This design was run with a modified .lib file in place of the original IHP SG13G2 PDK's. Gate delays, capacitances and power were changed (see the excerpt below), so these are not the results of the original IHP SG13G2. The PDK's .lef, .gds and wire RC files are unchanged.

--- src/rtl/mux_arb_pkg.sv ---
// Shared types, sizes and the round-robin winner function for the
// 4-source multiplexer arbiter.
package mux_arb_pkg;

  localparam int N_SRC = 4;
  localparam int SEL_W = 2;

  typedef enum logic {
    ST_IDLE  = 1'b0,
    ST_GRANT = 1'b1
  } arbState_t;

  // First asserted request scanning upward from last+1, wrapping modulo 4.
  // The previous owner is therefore considered last.
  function automatic logic [SEL_W-1:0] rrWinner(input logic [N_SRC-1:0] req,
                                                input logic [SEL_W-1:0] last);
    logic [SEL_W-1:0] idx;
    logic [SEL_W-1:0] win;
    logic             found;
    win   = last;
    found = 1'b0;
    for (int i = 1; i <= N_SRC; i++) begin
      idx = last + SEL_W'(i);
      if (!found && req[idx]) begin
        win   = idx;
        found = 1'b1;
      end
    end
    return win;
  endfunction

endpackage

--- src/rtl/multiplexer.sv ---
// 4:1 data multiplexer shared between the arbitrated sources.
module multiplexer #(
  parameter int W = 2
) (
  input  logic [W-1:0] A,
  input  logic [W-1:0] B,
  input  logic [W-1:0] C,
  input  logic [W-1:0] D,
  input  logic [1:0]   SEL,
  output logic [W-1:0] X
);

  always_comb begin
    X = A;
    case (SEL)
      2'b00: X = A;
      2'b01: X = B;
      2'b10: X = C;
      2'b11: X = D;
    endcase
  end

endmodule

--- src/rtl/mux_rr_arbiter.sv ---
// Round-robin arbiter owning the multiplexer select; grants one source at a
// time for at most HOLD_CYCLES cycles and presents its data on X with VALID.
module mux_rr_arbiter
  import mux_arb_pkg::*;
#(
  parameter int HOLD_CYCLES = 4,
  parameter int W           = 2
) (
  input  logic             CLK,
  input  logic             RST_N,
  input  logic [N_SRC-1:0] REQ,
  input  logic [W-1:0]     A,
  input  logic [W-1:0]     B,
  input  logic [W-1:0]     C,
  input  logic [W-1:0]     D,
  output logic [N_SRC-1:0] GNT,
  output logic [SEL_W-1:0] SEL,
  output logic [W-1:0]     X,
  output logic             VALID
);

  localparam logic [3:0] HOLD_LOAD = 4'(HOLD_CYCLES - 1);

  arbState_t        state, nextState;
  logic [3:0]       cnt, nextCnt;
  logic [SEL_W-1:0] sel, nextSel;
  logic [SEL_W-1:0] last, nextLast;
  logic [N_SRC-1:0] gnt, nextGnt;
  logic [SEL_W-1:0] winner;
  logic             grantEnd;
  logic [W-1:0]     muxOut;

  // LAST resets to 3 so that source A is first in line after reset.
  always_ff @(posedge CLK or negedge RST_N) begin
    if (!RST_N) begin
      state <= ST_IDLE;
      cnt   <= '0;
      sel   <= '0;
      last  <= 2'b11;
      gnt   <= '0;
    end else begin
      state <= nextState;
      cnt   <= nextCnt;
      sel   <= nextSel;
      last  <= nextLast;
      gnt   <= nextGnt;
    end
  end

  always_comb begin
    nextState = state;
    nextCnt   = cnt;
    nextSel   = sel;
    nextLast  = last;
    nextGnt   = gnt;
    winner    = rrWinner(REQ, last);
    grantEnd  = (cnt == 4'd0) || !REQ[sel];
    case (state)
      ST_IDLE: begin
        if (|REQ) begin
          nextState = ST_GRANT;
          nextSel   = winner;
          nextLast  = winner;
          nextGnt   = 4'b0001 << winner;
          nextCnt   = HOLD_LOAD;
        end
      end
      ST_GRANT: begin
        // Timeout and owner release collapse into one grant end; any pending
        // request is served at the same edge without an idle bubble.
        if (grantEnd) begin
          if (|REQ) begin
            nextSel  = winner;
            nextLast = winner;
            nextGnt  = 4'b0001 << winner;
            nextCnt  = HOLD_LOAD;
          end else begin
            nextState = ST_IDLE;
            nextGnt   = '0;
            nextCnt   = '0;
          end
        end else begin
          nextCnt = cnt - 4'd1;
        end
      end
      default: nextState = ST_IDLE;
    endcase
  end

  always_comb begin
    GNT   = gnt;
    SEL   = sel;
    VALID = (state == ST_GRANT);
    X     = VALID ? muxOut : '0;
  end

  multiplexer #(.W(W)) uMux (
    .A  (A),
    .B  (B),
    .C  (C),
    .D  (D),
    .SEL(sel),
    .X  (muxOut)
  );

endmodule

--- config.mk ---
export PLATFORM = ihp-sg13g2
export DESIGN_NAME = mux_rr_arbiter
export DESIGN_NICKNAME = d
export VERILOG_FILES = /design/src/rtl/mux_arb_pkg.sv /design/src/rtl/multiplexer.sv /design/src/rtl/mux_rr_arbiter.sv
export SDC_FILE = /design/constraint.sdc
export NUM_CORES = 1
export LEC_CHECK = 0
export ABC_AREA = 0
export BUFFER_PORTS_ARGS = -buffer_cell sg13g2_buf_4
export CAP_MARGIN = 5
export CORE_AREA = 25 25 88 91
export CTS_BUF_LIST = sg13g2_buf_8
export DETAILED_ROUTE_END_ITERATION = 16
export DIE_AREA = 0 0 113 116
export GPL_ROUTABILITY_DRIVEN = 0
export HOLD_SLACK_MARGIN = 0.15
export LIB_FILES = /design/modified/sg13g2_stdcell_typ_1p20V_25C.lib
export PLACE_DENSITY = 0.68
export RECOVER_POWER = 50
export REMOVE_ABC_BUFFERS = 1
export SLEW_MARGIN = 15
export SYNTH_ARGS = -nofsm -noshare
export SYNTH_HDL_FRONTEND = slang
export SYNTH_SLANG_ARGS = --single-unit
--- constraint.sdc ---
create_clock -name CLK -period 1.1 [get_ports CLK]
set_input_delay 0.11 -clock CLK [delete_from_list [all_inputs] [get_ports CLK]]
set_output_delay 0.11 -clock CLK [all_outputs]
set_load 0.005 [all_outputs]
--- ihp-sg13g2_excerpts/config.mk ---
# Some lines of ihp-sg13g2/config.mk
# The design's config.mk overrides what is set with ?=.
export DONT_USE_CELLS += \
sg13g2_lgcp_1 \
sg13g2_sighold \
sg13g2_slgcp_1 \
sg13g2_dfrbp_2
export IO_PLACER_V ?= Metal2
export IO_PLACER_H ?= Metal3
export CORE_MARGIN ?= 17.5
export PLACE_DENSITY ?= 0.65
export MIN_ROUTING_LAYER    ?= Metal2
export MAX_ROUTING_LAYER    ?= Metal5
--- ihp-sg13g2_excerpts/tech.lef ---
# Some lines of ihp-sg13g2/lef/sg13g2_tech.lef
LAYER Metal1
  TYPE ROUTING ;
  DIRECTION HORIZONTAL ;
  PITCH 0.42 ;
  WIDTH 0.16 ;
END Metal1
LAYER Metal2
  TYPE ROUTING ;
  DIRECTION VERTICAL ;
  PITCH 0.48 ;
  WIDTH 0.20 ;
END Metal2
LAYER Metal3
  TYPE ROUTING ;
  DIRECTION HORIZONTAL ;
  PITCH 0.42 ;
  WIDTH 0.20 ;
END Metal3
LAYER Metal4
  TYPE ROUTING ;
  DIRECTION VERTICAL ;
  PITCH 0.48 ;
  WIDTH 0.20 ;
END Metal4
LAYER Metal5
  TYPE ROUTING ;
  DIRECTION HORIZONTAL ;
  PITCH 0.42 ;
  WIDTH 0.20 ;
END Metal5
# Some lines of ihp-sg13g2/lef/sg13g2_stdcell.lef
SITE CoreSite
  CLASS CORE ;
  SIZE 0.48 BY 3.78 ;
END CoreSite
--- ihp-sg13g2_excerpts/setRC.tcl ---
# Some lines of ihp-sg13g2/setRC.tcl
# Resistance in kohm and capacitance in pF, per um of wire. Final timing uses extracted values instead.
set_layer_rc -layer Metal2 -resistance 2.53519E-03 -capacitance 1.69121E-04
set_layer_rc -layer Metal3 -resistance 1.54329E-03 -capacitance 1.82832E-04
set_layer_rc -layer Metal4 -resistance 6.31424E-04 -capacitance 1.66454E-04
set_layer_rc -layer Metal5 -resistance 6.84051E-04 -capacitance 8.57431E-05
set_wire_rc -signal -resistance 2.07259E-03 -capacitance 1.73072E-04
set_wire_rc -clock -resistance 2.48603E-03 -capacitance 1.44812E-04
--- ihp-sg13g2_excerpts/modified/cells.lib ---
/* modified .lib (not the original values) */
/* Excerpt of the modified library that the flow read. It holds, for a selection of cell families,
   the type with the most total area after synthesis of run 1. Some cells of the worst setup path
   after layout of run 1 are included. Some of that path's arcs have their delay table, with only
   the index points near the path's slews and loads. Further tables are examples, with their first
   few index points only. Other cells, attributes and tables are omitted. */
/* /design/modified/sg13g2_stdcell_typ_1p20V_25C.lib (modified) */
library (sg13g2_stdcell_typ_1p20V_25C) {
  delay_model : table_lookup;
  capacitive_load_unit (1,pf);
  leakage_power_unit : "1pW";
  time_unit : "1ns";
  voltage_unit : "1V";
  nom_voltage : 1.2;
  power_lut_template (POWER_7x7ds1) {
    variable_1 : input_transition_time;
    variable_2 : total_output_net_capacitance;
  }
  lu_table_template (TIMING_DELAY_7x7ds1) {
    variable_1 : input_net_transition;
    variable_2 : total_output_net_capacitance;
  }
  power_lut_template (passive_POWER_7x1ds1) {
    variable_1 : input_transition_time;
  }
  cell (sg13g2_a21oi_1) {
    area : 9.072;
    cell_leakage_power : 96.1607;
    pin (Y) {
      direction : "output";
      function : "!((A1*A2)+B1)";
      max_capacitance : 0.3;
      timing () {
        related_pin : "A1";
        timing_sense : negative_unate;
        timing_type : combinational;
        cell_rise (TIMING_DELAY_7x7ds1) {
          index_1 ("0.0186, 0.0966");
          index_2 ("0.001, 0.0234");
          values ( \
            "0.0497248, 0.189425", \
            "0.0770067, 0.223832" \
          );
        }
      }
    }
    pin (A1) {
      direction : "input";
      capacitance : 0.00319476;
      rise_capacitance : 0.00316508;
      fall_capacitance : 0.00322444;
    }
    pin (A2) {
      direction : "input";
      capacitance : 0.00323246;
      rise_capacitance : 0.00328157;
      fall_capacitance : 0.00318335;
    }
    pin (B1) {
      direction : "input";
      capacitance : 0.00305099;
      rise_capacitance : 0.00312573;
      fall_capacitance : 0.00297626;
    }
  }
  cell (sg13g2_and2_1) {
    area : 9.072;
    cell_leakage_power : 107.336;
    pin (X) {
      direction : "output";
      function : "(A*B)";
      max_capacitance : 0.3;
      timing () {
        related_pin : "A";
        timing_sense : positive_unate;
        timing_type : combinational;
        cell_rise (TIMING_DELAY_7x7ds1) {
          index_1 ("0.0186, 0.0966, 0.174");
          index_2 ("0.001, 0.0234");
          values ( \
            "0.052375, 0.106715", \
            "0.0778049, 0.132914", \
            "0.0944927, 0.150254" \
          );
        }
      }
    }
    pin (A) {
      direction : "input";
      capacitance : 0.00241543;
      rise_capacitance : 0.00241715;
      fall_capacitance : 0.0024137;
    }
    pin (B) {
      direction : "input";
      capacitance : 0.00240931;
      rise_capacitance : 0.00246002;
      fall_capacitance : 0.0023586;
    }
  }
  cell (sg13g2_buf_8) {
    area : 23.5872;
    cell_leakage_power : 360.199;
    pin (X) {
      direction : "output";
      function : "A";
      max_capacitance : 2.4;
      timing () {
        related_pin : "A";
        timing_sense : positive_unate;
        timing_type : combinational;
        cell_rise (TIMING_DELAY_7x7ds1) {
          index_1 ("0.0186, 0.0966");
          index_2 ("0.001, 0.1872");
          values ( \
            "0.06034, 0.139008", \
            "0.101173, 0.181111" \
          );
        }
      }
    }
    pin (A) {
      direction : "input";
      capacitance : 0.00788052;
      rise_capacitance : 0.00801214;
      fall_capacitance : 0.0077489;
    }
  }
  cell (sg13g2_dfrbpq_1) {
    area : 48.9888;
    cell_leakage_power : 505.411;
    pin (Q) {
      direction : "output";
      function : "IQ";
      max_capacitance : 0.3;
      timing () {
        related_pin : "CLK";
        timing_sense : non_unate;
        timing_type : rising_edge;
        cell_fall (TIMING_DELAY_7x7ds1) {
          index_1 ("0.0186, 0.0966");
          index_2 ("0.0234, 0.039, 0.0648");
          values ( \
            "0.169386, 0.197422, 0.243696", \
            "0.199951, 0.228098, 0.274348" \
          );
        }
      }
    }
    pin (CLK) {
      direction : "input";
      capacitance : 0.0026035;
      rise_capacitance : 0.00279119;
      fall_capacitance : 0.00238453;
      internal_power () {
        rise_power (passive_POWER_7x1ds1) {
          index_1 ("0.0186, 0.0966");
          values ( \
            "0.0111573, 0.0107671" \
          );
        }
      }
    }
    pin (D) {
      direction : "input";
      capacitance : 0.00133444;
      rise_capacitance : 0.00132496;
      fall_capacitance : 0.00134394;
    }
    pin (RESET_B) {
      direction : "input";
      capacitance : 0.00478146;
      rise_capacitance : 0.00479079;
      fall_capacitance : 0.00477368;
    }
    ff (IQ,IQN) {
      clear : "RESET_B'";
      clocked_on : "CLK";
      next_state : "D";
    }
  }
  cell (sg13g2_inv_1) {
    area : 5.4432;
    cell_leakage_power : 56.7029;
    pin (Y) {
      direction : "output";
      function : "!(A)";
      max_capacitance : 0.3;
      timing () {
        related_pin : "A";
        timing_sense : negative_unate;
        timing_type : combinational;
        cell_rise (TIMING_DELAY_7x7ds1) {
          index_1 ("0.0186, 0.0966");
          index_2 ("0.001, 0.0234");
          values ( \
            "0.0143953, 0.0594278", \
            "0.0278834, 0.0891653" \
          );
        }
      }
    }
    pin (A) {
      direction : "input";
      capacitance : 0.00335492;
      rise_capacitance : 0.00341546;
      fall_capacitance : 0.00329438;
    }
  }
  cell (sg13g2_mux4_1) {
    area : 38.1024;
    cell_leakage_power : 334.782;
    pin (X) {
      direction : "output";
      function : "(A0*(!S0*!S1))+(A1*(S0*!S1))+(A2*(!S0*S1))+(A3*(S0*S1))";
      max_capacitance : 0.3;
      timing () {
        related_pin : "A0";
        timing_sense : positive_unate;
        timing_type : combinational;
        cell_rise (TIMING_DELAY_7x7ds1) {
          index_1 ("0.0186, 0.0966");
          index_2 ("0.001, 0.0234, 0.039");
          values ( \
            "0.0824958, 0.130305, 0.157285", \
            "0.102268, 0.150158, 0.177148" \
          );
        }
      }
    }
    pin (A0) {
      direction : "input";
      capacitance : 0.00283805;
      rise_capacitance : 0.0028824;
      fall_capacitance : 0.0027937;
    }
    pin (A1) {
      direction : "input";
      capacitance : 0.00281493;
      rise_capacitance : 0.00285656;
      fall_capacitance : 0.00277332;
    }
    pin (A2) {
      direction : "input";
      capacitance : 0.00283667;
      rise_capacitance : 0.00287926;
      fall_capacitance : 0.00279409;
    }
    pin (A3) {
      direction : "input";
      capacitance : 0.00289967;
      rise_capacitance : 0.00294106;
      fall_capacitance : 0.00285826;
    }
    pin (S0) {
      direction : "input";
      capacitance : 0.00841376;
      rise_capacitance : 0.0100273;
      fall_capacitance : 0.00680024;
    }
    pin (S1) {
      direction : "input";
      capacitance : 0.00511841;
      rise_capacitance : 0.00517477;
      fall_capacitance : 0.00506206;
    }
  }
  cell (sg13g2_nand2_1) {
    area : 7.2576;
    cell_leakage_power : 75.5584;
    pin (Y) {
      direction : "output";
      function : "!(A*B)";
      max_capacitance : 0.3;
      timing () {
        related_pin : "A";
        timing_sense : negative_unate;
        timing_type : combinational;
        cell_rise (TIMING_DELAY_7x7ds1) {
          index_1 ("0.0186, 0.0966, 0.174");
          index_2 ("0.001, 0.0234");
          values ( \
            "0.0136308, 0.0521162", \
            "0.0262234, 0.0777078", \
            "0.0325076, 0.0979848" \
          );
        }
      }
      internal_power () {
        related_pin : "B";
        rise_power (POWER_7x7ds1) {
          index_1 ("0.0186, 0.0966");
          index_2 ("0.001, 0.0234");
          values ( \
            "0.00268541, 0.00288852", \
            "0.0024754, 0.00270112" \
          );
        }
      }
    }
    pin (A) {
      direction : "input";
      capacitance : 0.00303023;
      rise_capacitance : 0.00307402;
      fall_capacitance : 0.00298643;
    }
    pin (B) {
      direction : "input";
      capacitance : 0.00312703;
      rise_capacitance : 0.00325083;
      fall_capacitance : 0.00300321;
    }
  }
  cell (sg13g2_nor2_1) {
    area : 7.2576;
    cell_leakage_power : 81.265;
    pin (Y) {
      direction : "output";
      function : "!(A+B)";
      max_capacitance : 0.3;
    }
    pin (A) {
      direction : "input";
      capacitance : 0.00361841;
      rise_capacitance : 0.00358449;
      fall_capacitance : 0.00365232;
    }
    pin (B) {
      direction : "input";
      capacitance : 0.00347368;
      rise_capacitance : 0.0035614;
      fall_capacitance : 0.00338595;
    }
  }
  cell (sg13g2_nor2b_2) {
    area : 12.7008;
    pin (Y) {
      direction : "output";
      function : "!(A+!B_N)";
      max_capacitance : 0.6;
      timing () {
        related_pin : "B_N";
        timing_sense : positive_unate;
        timing_type : combinational;
        cell_rise (TIMING_DELAY_7x7ds1) {
          index_1 ("0.0966, 0.174, 0.3294");
          index_2 ("0.001, 0.0468");
          values ( \
            "0.108423, 0.234478", \
            "0.131902, 0.258694", \
            "0.166373, 0.294653" \
          );
        }
      }
    }
    pin (A) {
      direction : "input";
      capacitance : 0.00674926;
      rise_capacitance : 0.0069353;
      fall_capacitance : 0.00656324;
    }
    pin (B_N) {
      direction : "input";
      capacitance : 0.00318976;
      rise_capacitance : 0.00324277;
      fall_capacitance : 0.00313674;
    }
  }
  cell (sg13g2_o21ai_1) {
    area : 9.072;
    cell_leakage_power : 119.042;
    pin (Y) {
      direction : "output";
      function : "!((A1+A2)*B1)";
      max_capacitance : 0.3;
      timing () {
        related_pin : "A2";
        timing_sense : negative_unate;
        timing_type : combinational;
        cell_rise (TIMING_DELAY_7x7ds1) {
          index_1 ("0.0186, 0.0966, 0.174");
          index_2 ("0.001, 0.0234");
          values ( \
            "0.0479567, 0.177418", \
            "0.0720759, 0.206633", \
            "0.0890044, 0.235172" \
          );
        }
      }
      internal_power () {
        related_pin : "B1";
        rise_power (POWER_7x7ds1) {
          index_1 ("0.0186, 0.0966");
          index_2 ("0.001, 0.0234");
          values ( \
            "0.00126008, 0.0016422", \
            "0.00114597, 0.00146658" \
          );
        }
      }
    }
    pin (A1) {
      direction : "input";
      capacitance : 0.0032704;
      rise_capacitance : 0.00336025;
      fall_capacitance : 0.00318055;
    }
    pin (A2) {
      direction : "input";
      capacitance : 0.00324038;
      rise_capacitance : 0.00342171;
      fall_capacitance : 0.00305905;
    }
    pin (B1) {
      direction : "input";
      capacitance : 0.00311334;
      rise_capacitance : 0.00320063;
      fall_capacitance : 0.00302605;
    }
  }
  cell (sg13g2_or2_1) {
    area : 9.072;
    cell_leakage_power : 64.3412;
    pin (X) {
      direction : "output";
      function : "(A+B)";
      max_capacitance : 0.3;
      timing () {
        related_pin : "B";
        timing_sense : positive_unate;
        timing_type : combinational;
        cell_fall (TIMING_DELAY_7x7ds1) {
          index_1 ("0.0186, 0.0966, 0.174");
          index_2 ("0.001, 0.0234");
          values ( \
            "0.0946179, 0.165875", \
            "0.129775, 0.201983", \
            "0.154709, 0.228584" \
          );
        }
      }
    }
    pin (A) {
      direction : "input";
      capacitance : 0.0029625;
      rise_capacitance : 0.00295116;
      fall_capacitance : 0.00297383;
    }
    pin (B) {
      direction : "input";
      capacitance : 0.00275654;
      rise_capacitance : 0.00281875;
      fall_capacitance : 0.00269432;
    }
  }
}
The following results are with the modified .lib, not the original.
# Yosys cells after proc, flatten, opt, wreduce, memory -nomap -nowiden
# Index checks and enable logic that the tools add are counted.
[word_totals]
regBits = 13
input_bits = 14
out_inout_bits = 9
wordCells = 69
[classes]
addsub = 4
n_lt_le_gt_ge = 5
n_eq_ne = 5
shifts = 1
muxes = 36
bitwise_logic = 1
reduce_logical = 12
[op_table]
columns = ["operator", "count"]
rows = [
  ["$mux 2", 10],
  ["$mux 4", 5],
  ["$pmux 4 s2", 2],
  ["$lt 2x3->1 const B", 5],
  ["$bmux 1 s2", 5],
  ["$mux 1", 10],
  ["$pmux 2 s2", 2],
  ["$pmux 2 s4", 1],
  ["$add 2x2->2 const B", 2],
  ["$eq 2x2->1 const B", 2],
  ["$logic_not 1->1", 4],
  ["$logic_not 4->1", 1],
  ["$reduce_or 4->1", 1],
  ["$shl 1x2->4 const A", 1],
  ["$sub 4x1->4 const B", 1],
  ["$logic_and 1x1->1", 3],
  ["$add 2x1->2 const B", 1],
  ["$eq 2x1->1 const B", 1],
  ["$logic_not 2->1", 1],
  ["$ne 2x1->1 const B", 1],
  ["$ne 2x2->1 const B", 1],
  ["$pmux 1 s2", 1],
  ["$reduce_and 2->1", 1],
  ["$logic_or 1x1->1", 1],
  ["$not 1->1", 1],
]

# Depth between registers and ports, before layout
# Gate-level depths: netlist of run 1.
[logic_depth]
word_depth = 17
ltp_mapped = 8
mapped_depth_nobuf = 5

# Modules after synthesis
# A second synthesis of run 1 with hierarchy kept.
[hier_totals]
hier_cells = 74
hier_area_um2 = 1280.9
[by_module_without_submodules]
columns = ["mod", "n_inst", "cells_each", "area_per_inst_um2", "seq_area_each_um2"]
rows = [
  ["mux_rr_arbiter", 1, 72, 1204.7, 636.9],
  ["multiplexer", 1, 2, 76.2, 0.0],
]

# Worst setup path before layout of run 1
# No wires, ideal clock.
[synth_path]
kind = "reg2reg"
start = "register sel[1] (netlist: SEL[1])"
end = "register gnt[0] (netlist: GNT[0])"
setup_time_ns = 0.100
arrival_ns = 0.873
path_slack_ns = 0.127
path_stages_with_launch = 9
n_path_buf = 3
period_less_slack_ns = 0.973
path_cell_list = "dfrbpq_1 buf_8 mux2_1 a22oi_1 buf_2 o21ai_1 buf_4 or2_1 o21ai_1"
[synth_between]
elab_chain_len = 6
[synth_rtl]
columns = ["element", "line_no", "text"]
rows = [
  ["start, declared", "mux_rr_arbiter.sv:26", "logic [SEL_W-1:0] sel, nextSel;"],
  ["start signal, assigned", "mux_rr_arbiter.sv:44", "sel <= nextSel;"],
  ["$bmux 1 s2", "mux_rr_arbiter.sv:57", "grantEnd = (cnt == 4'd0) || !REQ[sel];"],
  ["$mux 1 (not written as such)", "mux_rr_arbiter.sv:57", ""],
  ["$logic_not 1->1", "mux_rr_arbiter.sv:57", ""],
  ["$logic_or 1x1->1", "mux_rr_arbiter.sv:57", ""],
  ["$ne 2x1->1 (no line)", "-", ""],
  ["$reduce_and 2->1 (no line)", "-", ""],
  ["end signal, assigned", "mux_rr_arbiter.sv:46", "gnt <= nextGnt;"],
  ["end, declared", "mux_rr_arbiter.sv:28", "logic [N_SRC-1:0] gnt, nextGnt;"],
]
# Every way passes these cells. The select of a mux whose other input is x is not followed.
# A chain may end at the register's enable or synchronous reset.

# Worst setup path in the final report of run 1
[layout_path]
start = "register cnt[0]"
end = "register gnt[1] (netlist: GNT[1])"
[layout_between]
elab_chain_len = 4
[layout_rtl]
columns = ["element", "line_no", "text"]
rows = [
  ["start, declared", "mux_rr_arbiter.sv:25", "logic [3:0] cnt, nextCnt;"],
  ["start signal, assigned", "mux_rr_arbiter.sv:43", "cnt <= nextCnt;"],
  ["$logic_not 4->1", "mux_rr_arbiter.sv:57", ""],
  ["$logic_or 1x1->1", "mux_rr_arbiter.sv:57", ""],
  ["$ne 2x1->1 (no line)", "-", ""],
  ["$reduce_and 2->1 (no line)", "-", ""],
]
# Every way passes these cells.

# Cells and area after synthesis of run 1, for the excerpt's cell types
[synth_cells_by_type]
columns = ["cell_type", "count", "area_um2"]
rows = [
  ["dfrbpq_1", 13, 636.9],
  ["o21ai_1", 14, 127.0],
  ["nand2_1", 16, 116.1],
  ["mux4_1", 2, 76.2],
  ["and2_1", 5, 45.4],
  ["nor2_1", 4, 29.0],
  ["buf_8", 1, 23.6],
  ["inv_1", 4, 21.8],
  ["a21oi_1", 2, 18.1],
  ["or2_1", 2, 18.1],
  ["other types (13)", 19, 221.3],
  ["total", 82, 1333.5],
]

# Slew, load and delay along the final worst setup path of run 1
# Loads are pin plus wire capacitance. Wire resistance can move a delay away from a plain table lookup.
[layout_launch]
kind = "reg2reg"
launch_clk_at_ns = 0.1384
[layout_arcs]
columns = ["cell_type", "pins", "edge_in_out", "wire_delay_in_ns", "input_slew_ns", "load_pF", "cell_delay_ns", "t_out_ns"]
rows = [
  ["dfrbpq_1", "CLK to Q", "rise to fall", 0.0000, 0.0316, 0.0268, 0.1802, 0.3186],
  ["nor3_2", "A to Y", "fall to rise", 0.0005, 0.0712, 0.0126, 0.1291, 0.4483],
  ["nor2b_2", "B_N to Y", "rise to rise", 0.0000, 0.1045, 0.0153, 0.1500, 0.5983],
  ["o21ai_1", "A2 to Y", "rise to fall", 0.0002, 0.0753, 0.0231, 0.1292, 0.7277],
  ["or2_1", "B to X", "fall to fall", 0.0003, 0.1244, 0.0122, 0.1752, 0.9032],
  ["o21ai_1", "A2 to Y", "fall to rise", 0.0001, 0.0610, 0.0042, 0.0799, 0.9831],
]
[layout_path_end]
arrival_ns = 0.9832
required_ns = 1.1338
path_slack_ns = 0.1507

The following results are with the modified .lib, not the original.
==> summary.md, run 1 <==
| Metric | Value |
|---|---|
| Max-slew violations | 0 |
| YS warnings | 1 |
| Post-CTS sizing | 0 |
| Synth Register Bits | 13 |
| Max Root-Sink Buffers | 2 |
| CTS Buf Count | 3 |
| Hold_ws | about 0.21 ns |
| Hold path startpoint | GNT[2] |
| Largest net degree at the start of global routing | 9 |
| TritonCTS clock tree | built |
| Max_cap viols | 0 |
| Num ports | 23 |
| Final WL | between 2000 and 3000 um |
| Syn Inst Count | 82 |
| Fin crit share | 0.8630 |
| RR Endpoint | GNT[1] |
| HPWL after DPL | about 2300 um |
| Worst-path fanout max | 6 |
| FF-to-FF path depth | 5 |
| Max IR drop VDD | around 4 mV |
| DRC Markers | 0 |
| Most Used Layer, Global Route | Metal2 |
| Global Route Usage Sum | 0.03006 |
| Average size of a mapped cell | 16.26 um2 |
| Post-DRT Antenna Nets | 0 |
| Fillcell total | 247 |
| Metal4 usage | 0 |
| Initial Util | 0.3326 |
| Final Util | 0.4240 |
| Reg-to-reg startpoint | cnt[0] |
| Vias after detailed routing | roughly 660 |
| Worst skew pair latency | between 0.1 and 0.15 ns |
| Initial antenna violation count | 0 |
| Non-filler cells, final | 108 |
| DR vias/cell | 6.139 |
| I/O Buffers | 22 |
| Htree depth | 1 |
| Post-synth top flop | dfrbpq_1 |
| Core area | 0.004010 mm2 |
| Hold Path Depth | 2 |
| Most frequent cells in the layout | buf_4 (17), nand2_1 (16), o21ai_1 (14), dfrbpq_1 (13), buf_1 (6) |
| Layout Skew | 0.002147 ns |
| Critical path arrival | between 0.9 and 1 ns |
| Tap Cells | 0 |
| RSZ-0062 raised after global routing | false |
| Final hold viol count | 0 |
| Hold Crit Class | reg -> reg |
| Worst Path Required | between 1 and 1.5 ns |
| Total negative slack | 0 ns |
| Rel. slew slack | 0.9149 |
| Metal2 Track Usage GR | 0.09318 |
| Global-route wire length before repair | 4183 um |
| Clk slew on worst S/H paths | 0.03 ns |
| Final setup viols | 0 |
| Static Leakage | 108.0 nW |
| Crit path launch type | flip-flop |
| Tmin final | around 0.95 ns |
| Postcts setup bufs | 0 |
| Placed insts | 104 |
| Layout area overhead | 27.48% |
| Cell Rows | 17 |
| Total Die Area | approximately 0.013 mm2 |
| Final-stage net count | 123 |
| 1st-pass router iterations | 4 |
| Die width | about 110 um |
| Ant diodes | 0 |
| Status | complete, no violations |
| Sequential element share of the synthesized area | 0.4776 |
| Share of cells above drive strength 1 | 0.2037 |
| R2R Setup Slk | roughly 0.15 ns |
| CP Class | reg -> reg |
| Synth cell types | 23 |
| Routed wire per std cell | 24.99 um |
| Die height | ~120 um |
| Cell Pwr Density | approximately 1200 mW/mm2 |
| CP Capture Type | flip-flop |
| Placed Area | 0.001628 mm2 |
| Metal3 Use GR | 0.03331 |
| Post-Syn Area | 0.001334 mm2 |
| Vias in the first global route | 621 |
| Measured slew at the worst slew-check pin | roughly 0.21 ns |
| Fmax | 1053 MHz |
| Drt initial violations | 49 |
| Total gr overflow | 0 |
| CTS Hold Bufs | 0 |
| Root Driver | buf_8 |
| Clk sink count | 13 |
| Worst Hold Path EP | GNT[2] |
| Final Instance Area | 0.001700 mm2 |
| Most common cell after layout, fill and taps aside | buf_4 |
| Max-fanout violation count | 0 |
## layout make-up
type / count / area, um2 / share of cell area
Clock buffer: 3 / 70.76 / 0.04162
Clock inverter: 1 / 5.443 / 0.003202
Inverter: 4 / 21.77 / 0.01281
Multi-Input combinational cell: 61 / 631.4 / 0.3714
Sequential cell: 13 / 636.9 / 0.3746
Timing Repair Buffer: 26 / 333.9 / 0.1964
## worst max-delay path by stage
stage / start / to / slack, ns / depth (start not counted)
3_5_place_dp: cnt[0] / GNT[1] / 0.07 / 5
4_1_cts: cnt[0] / GNT[1] / 0.05 / 5
5_1_grt: VALID / SEL[0] / 0.06 / 5
2_1_floorplan: SEL[1] / GNT[0] / 0.04 / 5
6_report: cnt[0] / GNT[1] / 0.15 / 5
3_3_place_gp: cnt[0] / GNT[0] / 0.15 / 5
## per-layer routing
layer / share of wire / wire [um]
Metal2: 0.67 / 1814
Metal4: 0.015 / 41
Metal5: 0 / 0
Metal3: 0.31 / 843
## synthesized netlist by cell type (2+ instances only)
master	count	area (um2)
nand2_1	16	116.1
o21ai_1	14	127.0
dfrbpq_1	13	636.9
and2_1	5	45.36
inv_1	4	21.77
nor2_1	4	29.03
mux2_1	3	54.43
nor2b_1	3	27.22
a21oi_1	2	18.14
mux4_1	2	76.20
nand3_1	2	18.14
nor3_1	2	18.14
or2_1	2	18.14
## worst max-delay path, stage by stage, from the launching register on
cell	delay, ns
dfrbpq_1	0.18
nor3_2	0.13
nor2b_2	0.15
o21ai_1	0.13
or2_1	0.18
o21ai_1	0.08
## power by group
part,internal [mW],switching (mW)
Clock,0.245,0.111
Sequential,0.875,0.107
Combinational,0.410,0.334
## registers in the layout (all words and copies together) (netlist names)
register	count
cnt	4
GNT	4
VALID	1
last	2
SEL	2
## kinds of logic after synthesis
kind of cell,after synthesis,synth area share
flops,13,0.4776
buf+inv,8,0.05714
simple gates,38,0.2408
mux,5,0.09796
compound gates,18,0.1265
## per-stage QoR
| step | power, mW | setup WS, ns |
|---|---|---|
| finish | 2.083 | 0.1507 |
| CTS | 2.109 | 0.05401 |
| detailed placement | 1.743 | 0.07224 |
| global route | 2.217 | 0.05513 |
| global placement | 1.714 | 0.1487 |
| floorplan | 1.388 | 0.03635 |
Note: power is estimated with default switching activity, not from simulation.
==> inputs of run 2 (changes only) <==
--- a/config.mk
+++ b/config.mk
@@ -15,6 +15,7 @@
 export GPL_ROUTABILITY_DRIVEN = 0
 export HOLD_SLACK_MARGIN = 0.15
 export LIB_FILES = /design/modified/sg13g2_stdcell_typ_1p20V_25C.lib
+export MAX_ROUTING_LAYER = Metal4
 export PLACE_DENSITY = 0.68
 export RECOVER_POWER = 50
 export REMOVE_ABC_BUFFERS = 1
The following results are with the modified .lib, not the original.
==> run 2 against run 1 <==
Compared with the run above: combinational power hardly changed; sequential power is essentially flat; routed wire length grew 0.37%; power about the same; cell area is the same; cell count is the same.
==> summary.md, run 2 (synthesis gave the netlist of run 1 again) <==
| Metric | Value |
|---|---|
| Final Instance Area | 0.001700 mm2 (unchanged) |
| Placed insts | 104 (unchanged) |
| Final WL | 2709 um (+0.37%) |
| Tmin final | 0.9549 ns (+0.005552 ns) |
| Post-DRT Antenna Nets | 0 (unchanged) |
| Switching Share | 0.2654 (+0.0004667) |
| Most frequent cells in the layout | buf_4 (17), nand2_1 (16), o21ai_1 (14), dfrbpq_1 (13), buf_1 (6) |
| Hold Crit Class | reg -> reg |
| Final hold viol count | 0 (unchanged) |
| Max incr delay on CP | 0.18 ns (about the same) |
| Final-stage net count | 123 (unchanged) |
| Hold path startpoint | GNT[2] |
| Initial antenna violation count | 0 (unchanged) |
| Reg-to-reg startpoint | cnt[0] |
| Cell Pwr Density | 1226 mW/mm2 (about the same) |
| Worst skew pair latency | 0.14 ns (about the same) |
| CP Class | reg -> reg |
| Internal | 1.531 mW (about the same) |
| Worst Path Required | 1.13 ns (about the same) |
| Tap Cells | 0 (unchanged) |
| RSZ-0062 raised after global routing | false |
| Vias after detailed routing | 660 (-0.45%) |
| DRC Markers | 0 (unchanged) |
| Die width | 113 um (unchanged) |
| Final Util | 0.4240 (unchanged) |
| TritonCTS clock tree | built |
| Critical path arrival | 0.99 ns (about the same) |
| CP Capture Type | flip-flop |
| Flop pwr share | 0.472 (about the same) |
| CTS Buf Count | 3 (unchanged) |
| CP max-delay cell | dfrbpq_1 |
| Setup WS post-layout | 0.1451 ns (-0.005552 ns) |
| 1st-pass router iterations | 4 (unchanged) |
| Clk sink count | 13 (unchanged) |
| Delay-heaviest family, CP | simple AND/OR/NAND/NOR gates |
| Largest net degree at the start of global routing | 9 (unchanged) |
| Total gr overflow | 0 (unchanged) |
| Share of cells above drive strength 1 | 0.2037 (unchanged) |
| Rel. slew slack | 0.9137 (-0.001193) |
| Most common cell after layout, fill and taps aside | buf_4 |
| Cell Rows | 17 (unchanged) |
| Switch Pwr | 553.1 uW (+0.24%) |
| Global Route Usage Sum | 0.04158 (+0.01152) |
| Crit path launch type | flip-flop |
| Clk slew on worst S/H paths | 0.03 ns (about the same) |
| Worst Setup SP | cnt[0] |
| Most used cell, CP | o21ai_1 |
| Static Leakage | 108.0 nW (unchanged) |
| Max-slew violations | 0 (unchanged) |
| Global-route wire length before repair | 4197 um (+0.33%) |
| Die height | 116 um (unchanged) |
| Core area | 0.004010 mm2 (unchanged) |
| I/O Buffers | 22 (unchanged) |
| Drt initial violations | 51 (+4.1%) |
| Non-filler cells, final | 108 (unchanged) |
| Initial Util | 0.3326 (unchanged) |
| Num ports | 23 (unchanged) |
| Max-fanout violation count | 0 (unchanged) |
| Total Die Area | 0.01311 mm2 (unchanged) |
| Multi-input combinational cell area | 631.4 um2 (unchanged) |
| Logic pwr share | 0.358 (about the same) |
| Routed wire per std cell | 25.08 um (+0.37%) |
| Final setup viols | 0 (unchanged) |
| Worst-path fanout max | 6 (unchanged) |
| Root Driver | buf_8 |
| CP Buf/Inv Count | 0 (unchanged) |
| Measured slew at the worst slew-check pin | 0.2164 ns (+0.002991 ns) |
| Layout Skew | 0.002226 ns (+0.00007938 ns) |
| Fmax | 1047 MHz (-0.58%) |
| Layout area overhead | 27.48% (unchanged) |
| HPWL after DPL | 2268 um (unchanged) |
| Max_cap viols | 0 (unchanged) |
| Vias in the first global route | 625 (+0.64%) |
| Register Area | 636.9 um2 (unchanged) |
| Clock network power share | 0.170 (about the same) |
| Status | complete, no violations |
| Max Root-Sink Buffers | 2 (unchanged) |
| Total negative slack | 0 ns (unchanged) |
| Fin crit share | 0.8681 (+0.005047) |
| Max IR drop VDD | 4.068 mV (-0.14%) |
| Htree depth | 1 (unchanged) |
| Placed Area | 0.001628 mm2 (unchanged) |
| Post-Place Worst Slack | 0.07224 ns (unchanged) |
| DR vias/cell | 6.111 (-0.45%) |
| Ant diodes | 0 (unchanged) |
| Fillcell total | 247 (unchanged) |
| Worst-path cell chain | nor3_2 -> nor2b_2 -> o21ai_1 -> or2_1 -> o21ai_1 |
[run 2: power by group through the flow]
| stage | registers [mW] | clock network (mW) | logic (mW) |
|---|---|---|---|
| after detailed placement | 0.988 | 0 | 0.754 |
| final | 0.984 | 0.354 | 0.746 |
| after floorplan | 0.982 | 0 | 0.406 |
| after global routing | 1.00 | 0.386 | 0.829 |
| after CTS | 0.983 | 0.367 | 0.758 |
| after global placement | 0.979 | 0 | 0.734 |
[run 2: worst reg2reg max path: cells and delay by family, from the launching register on]
family / cells / stage delay (ns)
flip-flops: 1 / 0.18
AO/OA/AOI/OAI: 2 / 0.21
AND/OR/NAND/NOR: 3 / 0.46
[run 2: what timing repair did]
item                       in CTS  in global routing
resized for setup               0                  2
setup endpoints to repair       0                  3
setup buffers                   0                  0
hold buffers                    0                  0
[run 2: per-layer routing]
| metal | share of wire | routed length [um] | GRT usage | up-vias |
|---|---|---|---|---|
| Metal5 | 0 | 0 | - | - |
| Metal4 | 0.018 | 49 | 0 | 0 |
| Metal3 | 0.31 | 834 | 0.03331 | 11 |
| Metal2 | 0.67 | 1825 | 0.09353 | 305 |
| Metal1 | - | - | - | 344 |
[run 2: stage by stage]
step	hold WS [ns]	total power, mW
detailed placement	0.2128	1.743
CTS	0.1626	2.109
global route	0.2292	2.217
finish	0.2148	2.084
floorplan	0.1886	1.388
global placement	0.2120	1.714
[run 2: path summary, 6_finish.rpt]
path	to	slack (ns)	cells past startpoint
min in group asynchronous	VALID	0.27	1
min reg2reg	GNT[2]	0.21	2
min	GNT[2]	0.21	2
max in group asynchronous	GNT[3]	0.56	2
max	GNT[1]	0.15	5
max reg2reg	GNT[1]	0.15	5
[run 2: layout make-up]
class / count / share of cell area
clock buffer: 3 / 0.04162
timing repair buffer: 26 / 0.1964
multi-input combinational: 61 / 0.3714
inverter: 4 / 0.01281
sequential: 13 / 0.3746
clock inverter: 1 / 0.003202
==> inputs of run 3 (changes only) <==
--- a/config.mk
+++ b/config.mk
@@ -16,10 +16,11 @@
 export HOLD_SLACK_MARGIN = 0.15
 export LIB_FILES = /design/modified/sg13g2_stdcell_typ_1p20V_25C.lib
 export MAX_ROUTING_LAYER = Metal4
-export PLACE_DENSITY = 0.68
+export PLACE_DENSITY = 0.67
 export RECOVER_POWER = 50
 export REMOVE_ABC_BUFFERS = 1
 export SLEW_MARGIN = 15
 export SYNTH_ARGS = -nofsm -noshare
 export SYNTH_HDL_FRONTEND = slang
+export SYNTH_HIERARCHICAL = 1
 export SYNTH_SLANG_ARGS = --single-unit
The following results are with the modified .lib, not the original.
==> run 3 against run 2 <==
Compared with the run above: critical path type unchanged; critical endpoint unchanged; highest routed layer unchanged; power rose by 2.3%; cell area grew 3.5%; setup slack gained 0.0038 ns; via count down 7.9%.
==> summary.md, run 3 <==
| Metric | Value |
|---|---|
| Most frequent cells in the layout | buf_4 (14), dfrbpq_1 (13), o21ai_1 (12), buf_1 (12), nand2_1 (8) |
| Clock network power share | 0.166 (-0.004) |
| Post-Syn Area | 0.001281 mm2 (-3.9%) |
| Tmin final | 0.9511 ns (-0.003794 ns) |
| Vias after detailed routing | 608 (-7.9%) |
| YS warnings | 4 (+3) |
| Logic pwr share | 0.390 (+0.032) |
| Total gr overflow | 0 (unchanged) |
| Final Instance Area | 0.001760 mm2 (+3.5%) |
| RSZ-0062 raised after global routing | false |
| Global-route wire length before repair | 4291 um (+2.2%) |
| Core area | 0.004010 mm2 (unchanged) |
| Routed wire per std cell | 24.30 um (-3.1%) |
| Post-Place Worst Slack | 0.1045 ns (+0.03224 ns) |
| CP Capture Type | flip-flop |
| Layout area overhead | 37.39% |
| Clk sink count | 13 (unchanged) |
| CTS Buf Count | 3 (unchanged) |
| RR Endpoint | GNT[1] |
| Die width | 113 um (unchanged) |
| HPWL after DPL | 2292 um (+1.1%) |
| Switching Share | 0.2481 (-0.01733) |
| Hold path startpoint | cnt[2] |
| Crit path launch type | flip-flop |
| Internal | 1.603 mW (+4.7%) |
| Final WL | 2697 um (-0.44%) |
| Routed length on Metal2 | 1706 um (-6.5%) |
| Measured slew at the worst slew-check pin | 0.1663 ns (-0.05007 ns) |
| Vias in the first global route | 654 (+4.6%) |
| Post-CTS sizing | 0 (unchanged) |
| Metal3 Wirelength | 983 um (+18%) |
| Post-DRT Antenna Nets | 0 (unchanged) |
| I/O Buffers | 22 (unchanged) |
| Most common cell in the netlist | dfrbpq_1 |
| Fin crit share | 0.8646 (-0.003449) |
| Synth area leader | dfrbpq_1 |
| 1st-pass router iterations | 4 (unchanged) |
| Rel. slew slack | 0.9337 (+0.01997) |
| Htree depth | 1 (unchanged) |
| Worst skew pair latency | 0.14 ns (about the same) |
| Share of cells above drive strength 1 | 0.1892 (-0.01451) |
| Tap Cells | 0 (unchanged) |
| Total Die Area | 0.01311 mm2 (unchanged) |
| Num ports | 23 (unchanged) |
| Initial Util | 0.3195 (-0.01312) |
| Worst-path fanout max | 6 (unchanged) |
| Sequential element share of the synthesized area | 0.4972 (+0.01962) |
| Syn Inst Count | 74 (-9.8%) |
| Reg-to-reg startpoint | SEL[0] |
| Global Route Usage Sum | 0.04168 (+0.0001080) |
| Flop pwr share | 0.444 (-0.028) |
| Max Root-Sink Buffers | 2 (unchanged) |
| Cell Rows | 17 (unchanged) |
| Clk slew on worst S/H paths | 0.03 ns (about the same) |
| Status | complete, no violations |
| R2R Setup Slk | 0.15 ns (about the same) |
| Worst Path Required | 1.14 ns (about the same) |
| Max-slew violations | 0 (unchanged) |
| Hold Crit Class | reg -> reg |
| Cell Pwr Density | 1211 mW/mm2 (-1.2%) |
| Synth cell types | 22 (-4.3%) |
| FF-to-FF path depth | 6 (+1) |
| Post-synth top flop | dfrbpq_1 |
| DR vias/cell | 5.477 (-10%) |
| Total negative slack | 0 ns (unchanged) |
| Static Leakage | 105.0 nW (-2.7%) |
| Drt initial violations | 20 (-61%) |
| Layout Skew | 0.0006523 ns (-0.001574 ns) |
| Most common cell after layout, fill and taps aside | buf_4 |
| CP Class | reg -> reg |
| Synth Register Bits | 13 (unchanged) |
| Final hold viol count | 0 (unchanged) |
| Max IR drop VDD | 8.511 mV (+110%) |
| Initial antenna violation count | 0 (unchanged) |
| Hold Path Depth | 2 (unchanged) |
| Synth top area share | 0.4972 (+0.01962) |
| Final setup viols | 0 (unchanged) |
| DRC Markers | 0 (unchanged) |
| Setup WS post-layout | 0.1489 ns (+0.003794 ns) |
| Die height | 116 um (unchanged) |
| Synth top area cells | dfrbpq_1 (50%), o21ai_1 (8.5%), mux4_1 (5.9%) |
| Placed Area | 0.001658 mm2 (+1.9%) |
| Synth cell count leaders | dfrbpq_1 (13), o21ai_1 (12), nand2_1 (8), and2_1 (7), a21o_1 (6) |
| TritonCTS clock tree | built |
| Final-stage net count | 126 (+2.4%) |
| Worst Hold Path EP | cnt[2] |
| Metal4 wire len | 7 um (-86%) |
| Final Util | 0.4389 (+0.01493) |
| Max-fanout violation count | 0 (unchanged) |
| Average size of a mapped cell | 17.31 um2 (+6.4%) |
| Switch Pwr | 528.9 uW (-4.4%) |
| Fmax | 1051 MHz (+0.40%) |
| Critical path arrival | 1.00 ns (about the same) |
| Max_cap viols | 0 (unchanged) |
| Root Driver | buf_8 |
| Ant diodes | 0 (unchanged) |
| Largest net degree at the start of global routing | 9 (unchanged) |
## run 3: cell types whose count changed after synthesis, moves of 2 or more
| cell | delta |
|---|---|
| nand2_1 | -8 |
| a21o_1 | +5 |
| mux2_1 | -2 |
| and2_1 | +2 |
| o21ai_1 | -2 |
## run 3: routing by layer
metal   vias up  GRT usage  part of all wire
Metal2      259    0.08122              0.63
Metal4        0          0            0.0026
Metal1      343          -                 -
Metal5        -          -                 0
Metal3        6    0.04339              0.36
## run 3: cells by family (layout without fill, tap and decap cells)
family / Yosys count / count (layout) / synth area share
and+or+nand+nor: 32 / 32 / 0.2224
AOI/OAI and AO/OA: 21 / 21 / 0.1671
DFF: 13 / 13 / 0.4972
muxes: 4 / 4 / 0.08924
buffers and inverters: 4 / 41 / 0.02408
## run 3: layout make-up
cell class                 count  area [um2]
clock buffer                   3       70.76
clock inverter                 1       5.443
fill                         247        2250
inverter                       3       16.33
multi-input combinational     57       613.3
sequential                    13       636.9
timing repair buffer          34       417.3
## run 3: how the worst max path moves through the flow
stage                     slack, ns    from      to
after global routing           0.05   VALID  GNT[0]
after global placement         0.11  REQ[3]  GNT[1]
after detailed placement       0.10  REQ[3]  GNT[1]
after floorplan                0.02  SEL[0]  GNT[0]
after CTS                      0.11  cnt[0]  GNT[2]
final                          0.15  SEL[0]  GNT[1]
## run 3: timing repair
action | in CTS | in global routing
setup buffers | 0 | 1
endpoints found under the setup margin | 0 | 4
hold endpoints to repair | 3 | 0
hold buffers | 1 | 0
## run 3: critical path: stages, from the launching register on
cell	delay, ns
dfrbpq_1	0.17
mux2_1	0.10
a22oi_1	0.10
buf_1	0.17
o21ai_1	0.13
and2_1	0.08
a21o_1	0.10
## run 3: power by group through the flow
stage | clock, mW | sequential, mW | combinational (mW)
after floorplan | 0 | 0.968 | 0.421
after global placement | 0 | 0.958 | 0.788
after detailed placement | 0 | 0.961 | 0.800
after CTS | 0.359 | 0.952 | 0.812
after global routing | 0.376 | 0.964 | 0.933
final | 0.353 | 0.947 | 0.832
## run 3: stage by stage
step	total power [mW]	instances	hold WS, ns
detailed placement	1.761	105	0.2144
global route	2.273	111	0.2369
floorplan	1.389	73	0.1886
global placement	1.747	105	0.2111
CTS	2.122	110	0.2223
finish	2.132	111	0.2180
